### config.mk
export PLATFORM = ihp-sg13g2
export DESIGN_NAME = core_quant_pack
export DESIGN_NICKNAME = d
export VERILOG_FILES = /design/src/rtl/core_quant_pack.sv
export SDC_FILE = /design/constraint.sdc
export NUM_CORES = 2
export LEC_CHECK = 0
export ABC_AREA = 0
export BUFFER_PORTS_ARGS = -buffer_cell sg13g2_buf_2
export CAP_MARGIN = 5
export CORE_UTILIZATION = 55
export DETAILED_ROUTE_END_ITERATION = 12
export PLACE_DENSITY_LB_ADDON = 0.08
export SETUP_SLACK_MARGIN = 0.3
export SLEW_MARGIN = 40
export SYNTH_ARGS = -nofsm -noshare
export SYNTH_HDL_FRONTEND = slang
export SYNTH_SLANG_ARGS = --single-unit
export TNS_END_PERCENT = 5
### constraint.sdc
create_clock -name clk -period 6.95 [get_ports clk]
set_clock_uncertainty 0.05 [all_clocks]
set_input_delay 1.39 -clock clk [delete_from_list [all_inputs] [get_ports clk]]
set_output_delay 1.39 -clock clk [all_outputs]
set_load 0.02 [all_outputs]
### src/rtl/core_quant_pack.sv
// ---------------------------------------------------------------------------
// core_quant_pack
//
// Output stage behind the core accumulator. Each signed partial sum is
// requantized to a signed ODATA_BIT lane:
//   multiply by scale -> round-half-up shift -> add zero point -> saturate
// PACK_NUM lanes are packed into one word. Words go into a small FWFT FIFO
// toward the writeback path. The accumulator cannot be stalled, so a word
// that arrives at a full FIFO is dropped and reported on the sticky ovf flag.
//
// Ports:
//   clk, rstn         clock (rising edge), asynchronous active-low reset
//   cfg_quant_scale   unsigned requant multiplier        (quasi-static)
//   cfg_quant_shift   rounding arithmetic right shift    (quasi-static)
//   cfg_quant_zp      signed zero point                  (quasi-static)
//   idata/idata_valid signed accumulator value and its qualifier
//   pack_flush        close the partial word after any same-cycle idata
//   odata/odata_valid packed head-of-FIFO word, lane i at [i*ODATA_BIT +: ODATA_BIT]
//   odata_ready       consumer accepts the head word
//   ovf               sticky: a packed word was dropped on a full FIFO
//
// PACK_NUM >= 2 and FIFO_DEPTH a power of two >= 2.
// ---------------------------------------------------------------------------
module core_quant_pack #(
  parameter int IDATA_WIDTH = 25,
  parameter int SCALE_WIDTH = 16,
  parameter int SHIFT_WIDTH = 5,
  parameter int ODATA_BIT   = 8,
  parameter int PACK_NUM    = 4,
  parameter int FIFO_DEPTH  = 4
) (
  input  logic                          clk,
  input  logic                          rstn,
  input  logic [SCALE_WIDTH-1:0]        cfg_quant_scale,
  input  logic [SHIFT_WIDTH-1:0]        cfg_quant_shift,
  input  logic [ODATA_BIT-1:0]          cfg_quant_zp,
  input  logic [IDATA_WIDTH-1:0]        idata,
  input  logic                          idata_valid,
  input  logic                          pack_flush,
  output logic [PACK_NUM*ODATA_BIT-1:0] odata,
  output logic                          odata_valid,
  input  logic                          odata_ready,
  output logic                          ovf
);

  // Exact product width, plus two guard bits so the rounding add and the
  // zero-point add can never wrap.
  localparam int PW = IDATA_WIDTH + SCALE_WIDTH + 1;
  localparam int VW = PW + 2;
  localparam int OW = PACK_NUM * ODATA_BIT;
  localparam int LW = $clog2(PACK_NUM);
  localparam int AW = $clog2(FIFO_DEPTH);
  localparam int CW = AW + 1;

  localparam logic signed [VW-1:0] QMAX = {{(VW-ODATA_BIT+1){1'b0}}, {(ODATA_BIT-1){1'b1}}};
  localparam logic signed [VW-1:0] QMIN = {{(VW-ODATA_BIT+1){1'b1}}, {(ODATA_BIT-1){1'b0}}};

  // -------------------------------------------------------------------------
  // S1: exact signed x unsigned multiply
  // -------------------------------------------------------------------------
  logic signed [PW-1:0] mul_a, mul_b;
  logic signed [PW-1:0] s1_prod;
  logic                 s1_valid, s1_flush;

  // Scale gets a zero MSB so it multiplies as a non-negative signed value.
  assign mul_a = PW'($signed(idata));
  assign mul_b = PW'($signed({1'b0, cfg_quant_scale}));

  // NOTE: sequential state uses non-blocking assignments so every register
  // samples the pre-edge values, independent of process evaluation order.
  always_ff @(posedge clk or negedge rstn) begin
    if (!rstn) begin
      s1_prod  <= '0;
      s1_valid <= 1'b0;
      s1_flush <= 1'b0;
    end else begin
      s1_valid <= idata_valid;
      s1_flush <= pack_flush;
      if (idata_valid) s1_prod <= mul_a * mul_b;
    end
  end

  // -------------------------------------------------------------------------
  // S2: round-half-up shift, zero point, saturate
  // -------------------------------------------------------------------------
  logic signed [VW-1:0]  prod_ext, rnd, rsh, v_full;
  logic [ODATA_BIT-1:0]  q_sat;
  logic [ODATA_BIT-1:0]  s2_data;
  logic                  s2_valid, s2_flush;

  // NOTE: combinational blocks use blocking assignments and give every
  // output a default first, so no path leaves a value held (no latch).
  always_comb begin
    prod_ext = VW'(s1_prod);
    rnd      = '0;
    if (cfg_quant_shift != '0)
      rnd = VW'(1) << (cfg_quant_shift - SHIFT_WIDTH'(1));
    rsh    = (prod_ext + rnd) >>> cfg_quant_shift;
    v_full = rsh + VW'($signed(cfg_quant_zp));
    q_sat  = v_full[ODATA_BIT-1:0];
    if (v_full > QMAX)      q_sat = QMAX[ODATA_BIT-1:0];
    else if (v_full < QMIN) q_sat = QMIN[ODATA_BIT-1:0];
  end

  always_ff @(posedge clk or negedge rstn) begin
    if (!rstn) begin
      s2_data  <= '0;
      s2_valid <= 1'b0;
      s2_flush <= 1'b0;
    end else begin
      s2_valid <= s1_valid;
      s2_flush <= s1_flush;
      if (s1_valid) s2_data <= q_sat;
    end
  end

  // -------------------------------------------------------------------------
  // Pack stage
  // -------------------------------------------------------------------------
  logic [OW-1:0] pack_reg;
  logic [LW-1:0] lane_cnt;
  logic [OW-1:0] word_next;
  logic          lane_last;
  logic          push;

  // word_next is the word including this cycle's value; it is both the
  // pushed word and the next pack_reg when nothing is pushed.
  always_comb begin
    word_next = pack_reg;
    if (s2_valid) word_next[lane_cnt*ODATA_BIT +: ODATA_BIT] = s2_data;
    lane_last = s2_valid && (lane_cnt == LW'(PACK_NUM - 1));
    // A flush pushes only if at least one lane (counting this cycle's value)
    // is filled; a flush that coincides with a full word folds into it.
    push      = lane_last || (s2_flush && (s2_valid || (lane_cnt != '0)));
  end

  always_ff @(posedge clk or negedge rstn) begin
    if (!rstn) begin
      pack_reg <= '0;
      lane_cnt <= '0;
    end else if (push) begin
      pack_reg <= '0;
      lane_cnt <= '0;
    end else if (s2_valid) begin
      pack_reg <= word_next;
      lane_cnt <= lane_cnt + LW'(1);
    end
  end

  // -------------------------------------------------------------------------
  // Output FIFO (first-word-fall-through)
  // -------------------------------------------------------------------------
  logic [OW-1:0] mem [FIFO_DEPTH];
  logic [AW-1:0] wr_ptr, rd_ptr;
  logic [CW-1:0] count;
  logic          pop, fifo_full, wr_en;

  assign pop       = odata_valid && odata_ready;
  assign fifo_full = (count == CW'(FIFO_DEPTH));
  // On a full FIFO a simultaneous pop frees the slot, so the push is kept.
  assign wr_en     = push && (!fifo_full || pop);

  // NOTE: the storage array has no reset; only pointers and count do, and
  // odata is masked while empty, so stale contents are never visible.
  always_ff @(posedge clk) begin
    if (wr_en) mem[wr_ptr] <= word_next;
  end

  always_ff @(posedge clk or negedge rstn) begin
    if (!rstn) begin
      wr_ptr <= '0;
      rd_ptr <= '0;
      count  <= '0;
      ovf    <= 1'b0;
    end else begin
      if (wr_en) wr_ptr <= wr_ptr + AW'(1);
      if (pop)   rd_ptr <= rd_ptr + AW'(1);
      count <= count + CW'(wr_en) - CW'(pop);
      if (push && fifo_full && !pop) ovf <= 1'b1;
    end
  end

  assign odata_valid = (count != '0);
  assign odata       = odata_valid ? mem[rd_ptr] : '0;

endmodule

Word-level counts from Yosys, hierarchy flattened
Memories as Yosys holds them, arrays and structs flattened. Index checks and enable logic that the tools add are counted.

Register bits: 96. Memory bits (writable): 128. Bits of input ports: 59. Output and inout port bits: 34. Logic and storage cells: 58. Memories: 1.

$add $sub $neg: 9. Multipliers: 1. $lt $le $gt $ge: 2. Eq/ne operators: 2. Shift operators: 4. Mux-type cells: 12. Reductions and logical operators: 15.

Memories: mem (depth 4, width 32, read ports 1, clocked after Yosys merged registers in 0, wr ports 1, line 153) `logic [OW-1:0] mem [FIFO_DEPTH];`.

Operator list (number): 32-bit two-way mux (4); 42-bit by 44-bit adder with 44-bit output (1); 44-bit by 8-bit adder with 44-bit output (1); 44-bit by 8-bit greater-than comparator with 1-bit output (second input constant) (1); 44-bit by 8-bit < comparator with 1-bit output (second input constant) (1); 44-bit two-way mux (1); 1-bit by 5-bit << shifter with 44-bit output (first input constant) (1); 44-bit by 5-bit >>> shifter with 44-bit output (1); 25-bit by 17-bit multiplier with 42-bit output (1); 5-bit negator with 34-bit output (1); 8-bit by 34-bit variable shift with 32-bit output (first input constant) (1); 8-bit by 34-bit variable part select with 32-bit output (1); 32-bit bitwise mux (1); 8-bit two-way mux (2); 2-bit by 1-bit adder with 2-bit output (second input constant) (3); 1-bit logical AND (6); 5-bit nonzero test (1); 5-bit by 1-bit subtractor with 5-bit output (second input constant) (1); 2-bit two-way mux (2); 2-bit nonzero test (2); 3-bit by 1-bit adder with 3-bit output (1); 3-bit == test (second input constant) (1); 1-bit logical OR (3); 3-bit nonzero test (1); 4 further kinds (6).

Logic depth before layout (Yosys ltp)
Depth after elaboration: 9. Depth in mapped cells: 52. Mapped depth without buffers: 36.

Worst setup path after synthesis
No wires, ideal clock.

Path type: input port to flip-flop. Start point: input port cfg_quant_shift[2]. End point: register s2_data[3]. Library setup time: 0.119 ns. Arrival time: 6.258 ns. Required time: 6.781 ns. Slack: 0.524 ns. Stages: 46. Buffers on the path: 10. Cell sequence: buf_8 -> buf_8 -> nand2b_1 -> buf_4 -> nor3_1 -> xnor2_1 -> o21ai_1 -> a21oi_1 -> o21ai_1 -> and4_1 -> o21ai_1 -> a221oi_1 -> buf_4 -> o21ai_1 -> and2_1 -> buf_4 -> mux4_1 -> mux2_2 -> (+10 left out) -> nor2_2 -> nand2b_2 -> a221oi_1 -> buf_8 -> nor2_2 -> or2_1 -> buf_4 -> xnor2_1 -> nand4_1 -> nor3_1 -> nand3_1 -> or4_1 -> nor4_2 -> nand4_1 -> nand2_1 -> buf_8 -> a21oi_2 -> nor2_2.

Word-level cells in the longest chain between the ends: 9. Elaborated cells between the ends (all ways): 11. Those cells by class: add/sub: 3; order compare: 2; shift: 2; mux: 3; reduce/logical: 1.

Ends and longest elaborated chain: start: declaration (line 35) `input logic [SHIFT_WIDTH-1:0] cfg_quant_shift,`; 5-bit by 1-bit subtractor with 5-bit output (line 97) `rnd = VW'(1) << (cfg_quant_shift - SHIFT_WIDTH'(1));`; 1-bit by 5-bit << shifter with 44-bit output (line 97); 44-bit two-way mux (line 96) `if (cfg_quant_shift != '0)`; 42-bit by 44-bit adder with 44-bit output (line 98) `rsh = (prod_ext + rnd) >>> cfg_quant_shift;`; 44-bit by 5-bit >>> shifter with 44-bit output * (line 98); 44-bit by 8-bit adder with 44-bit output * (line 99) `v_full = rsh + VW'($signed(cfg_quant_zp));`; 44-bit by 8-bit < comparator with 1-bit output (line 102) `else if (v_full < QMIN) q_sat = QMIN[ODATA_BIT-1:0];`; 8-bit two-way mux (line 102); 8-bit two-way mux * (line 101) `if (v_full > QMAX) q_sat = QMAX[ODATA_BIT-1:0];`; end signal: assignment (line 113) `if (s1_valid) s2_data <= q_sat;`; end: declaration (line 88) `logic [ODATA_BIT-1:0] s2_data;`.

Every way passes the cells marked *; elsewhere a longest branch is shown, timed or not. A chain may end at the register's enable or synchronous reset.

Final worst setup path
Start point: input port cfg_quant_shift[3]. End point: register s2_data[5].

The elaborated chain is that of the path after synthesis.

==> impl_metrics.py <==
metrics = {
    "outcome": {
        "status": "completed",
    },
    "setup_path": {
        "reg2reg_slack_ns": 1.45,
        "worst_path_max_delay_cell": "mux4_1",
        "rr_endpoint": "s2_data[5]",
        "worstPathRequired_ns": 7.03,
        "worstSetupEndpoint": "s2_data[5]",
        "max_stage_delay_ns": 0.28,
        "path_common_cell": "a221oi_1",
        "path_class": "in -> reg",
        "worstRegToRegCells": 39,
        "startpoint_type": "primary input",
        "r2r-start": "s1_prod[1]",
        "crit_arrival_ns": 6.61,
        "cp-end-kind": "flip-flop",
        "timing.critical_path.from": "cfg_quant_shift[3]",
        "cp_max_fo": 8,
    },
    "global_route": {
        "grt_pass1_wl_um": 232000,
        "grt-busiest-layer": "Metal2",
        "metal4_usage": 0.00222,
        "grt_pass1_vias": 37700,
        "grt_max_degree": 9,
        "antenna_found_initial": 0,
        "globalRouteOverflowTotal": 0,
        "use_metal3": 0.194,
        "use_metal2": 0.292,
        "gr-usage-all-layers": 0.120,
    },
    "layout": {
        "largest_reg_flops": 128,
        "design_area_um2": 72200,
        "regArea_um2": 11000,
        "final-instance-count-excl-fill": 6275,
        "multi_input_area_um2": 51200,
        "antenna_cells": 0,
        "synthToLayoutAreaGrowth_pct": 3.42,
        "num-fill-cells": 7407,
        "drive_gt1_frac": 0.0564,
        "nets": 6336,
    },
    "placed_design": {
        "io_buffer_count": 92,
        "hpwl_um": 123000,
        "gp_congestion": 0.523,
        "placed_area_um2": 69200,
        "placed_cells": 6097,
    },
    "route": {
        "routedWlPerCell_um": 23.5,
        "drtAntennaViolNets": 0,
        "num_vias": 39400,
        "drt-vias-per-instance": 6.28,
        "drt_pass1_iterations": 5,
        "drt_iter0_drc": 2330,
        "route.detailed.drc": 0,
        "wl_um": 148000,
    },
    "clock_network": {
        "clk_latency_ns": 0.26,
        "cts_tree": "done",
        "cts.clk_slew.worst_paths_ns": 0.03,
        "cts_max_level": 2,
        "root_buffer": "buf_16",
        "numCtsBuffers": 33,
        "hold_buffers": 0,
        "cts_sinks": 224,
        "cts.path.max_buffers": 3,
    },
    "yosys": {
        "synth_area_leaders": "dfrbpq_1 16%, xnor2_1 14%, nand2_1 9.2%",
        "yosys_warnings": 1,
        "netlist_instances": 5989,
        "synth-seq-area-share": 0.157,
        "netlist_area_um2": 69800,
        "synth-seq-cells": 224,
        "synth.distinct_cells": 44,
        "avgSynthCellArea_um2": 11.7,
        "ys.flop_type": "dfrbpq_1",
        "synth_top_area_cell": "dfrbpq_1",
        "synth_common_cells": "881 x nand2_1, 671 x o21ai_1, 658 x xnor2_1",
        "synth_top_area_share": 0.157,
        "yosysMostFrequentCell": "nand2_1",
    },
    "timing": {
        "drv_slew": 0,
        "post-route-period-util": 0.939,
        "tightest_slew_ns": 0.532,
        "rsz0062_at_grt": "yes",
        "finalHoldViolations": 0,
        "fin_crit_ns": 6.53,
        "fin_hold_ws_ns": 0.140,
        "maxSlewHeadroom": 0.788,
        "fmax_ghz": 0.153,
        "final.setup.tns_ns": 0,
        "setup_viol": 0,
        "drv_fanout": 0,
    },
    "floorplanning": {
        "initial_core_util": 0.558,
        "dieWidth_um": 391,
        "fp-row-count": 93,
        "die_h_um": 391,
        "die_area_um2": 153000,
        "core_area_um2": 125000,
        "ios": 93,
        "tapCellCount": 0,
    },
    "worst_hold_path": {
        "min_path_type": "reg -> reg",
    },
    "job": {
        "drv_cap": 0,
    },
    "power": {
        "p_per_area_nw_per_um2": 186,
        "ir_drop_mv": 23.2,
        "p_leak_nw": 3590,
    },
}
==> critical path: cells and delay by family <==
family	cells	cell delay (ns)
XOR/XNOR	2	0.26
AO/OA/AOI/OAI	12	1.75
AND/OR/NAND/NOR	20	2.33
multiplexers	1	0.28
buffers and inverters	5	0.59
==> cell type report <==
type / count / area share
multi-input cells: 4885 / 0.709
flip-flops and latches: 224 / 0.152
repair buffers: 789 / 0.0887
clock buffers: 33 / 0.0207
inverters: 216 / 0.0164
tie cells: 128 / 0.0129
==> placed cells by master (no fill, tap or decap), types with 27 or more instances in the layout <==
| master | count |
|---|---|
| o21ai_1 | 671 |
| and2_1 | 211 |
| or3_1 | 29 |
| nor2b_1 | 101 |
| nand3b_1 | 27 |
| a221oi_1 | 82 |
| tiehi | 128 |
| xor2_1 | 231 |
| buf_1 | 564 |
| dfrbpq_1 | 224 |
| nor4_1 | 30 |
| xnor2_1 | 658 |
| a21o_1 | 110 |
| a21oi_2 | 32 |
| mux2_1 | 73 |
| and3_1 | 38 |
| inv_1 | 214 |
| nand2b_1 | 128 |
| or2_1 | 138 |
| a22oi_1 | 162 |
| nor2_1 | 447 |
| buf_16 | 33 |
| buf_2 | 196 |
| a21oi_1 | 387 |
| mux4_1 | 52 |
| nand3_1 | 133 |
| nand2_1 | 873 |
| nand4_1 | 88 |
| nor3_1 | 100 |
==> report_power, final <==
group / switching [mW] / total (mW) / internal (mW)
clock: 0.372 / 1.06 / 0.691
combinational: 5.35 / 9.65 / 4.30
sequential: 0.259 / 2.74 / 2.48
==> how the worst min path moves through the flow <==
stage              from       end  depth (start not counted)
6_report       s1_flush  s2_flush                          0
5_1_grt        s1_flush  s2_flush                          0
4_1_cts        s1_flush  s2_flush                          0
3_5_place_dp   s1_flush  s2_flush                          0
3_3_place_gp   s1_flush  s2_flush                          0
2_1_floorplan  s1_flush  s2_flush                          0
==> what timing repair did <==
action | 4_1_cts | 5_1_grt
hold endpoints to repair | 0 | 0
setup buffers | 5 | 140
pin swaps | 2 | 126
gates resized for setup | 0 | 83
setup endpoints to repair | 2 | 14
==> stage by stage <==
step	util	power (mW)	setup slack, ns
2_1_floorplan	-	10.5	0.524
3_3_place_gp	0.554	11.7	0.0453
3_5_place_dp	0.554	11.9	-0.0985
4_1_cts	0.566	13.0	0.303
5_1_grt	0.577	14.6	0.144
6_report	0.577	13.5	0.422
==> cells by family (layout without fill, tap and decap cells) <==
family,Yosys count,in the layout,share of synthesized area
AOI/OAI and AO/OA,1444,1444,0.206
xor gates and xnor gates,889,889,0.185
buffers and inverters,879,1038,0.111
DFF,224,224,0.157
muxes,127,127,0.0479
other,1,128,0.000104
and+or+nand+nor,2425,2425,0.293
==> metal layers <==
| metal | vias up | wire (um) |
|---|---|---|
| Metal1 | 20600 | - |
| Metal2 | 17800 | 75000 |
| Metal3 | 1064 | 65300 |
| Metal4 | 8 | 7400 |
| Metal5 | - | 36 |
Note: power is estimated with default switching activity, not from simulation.
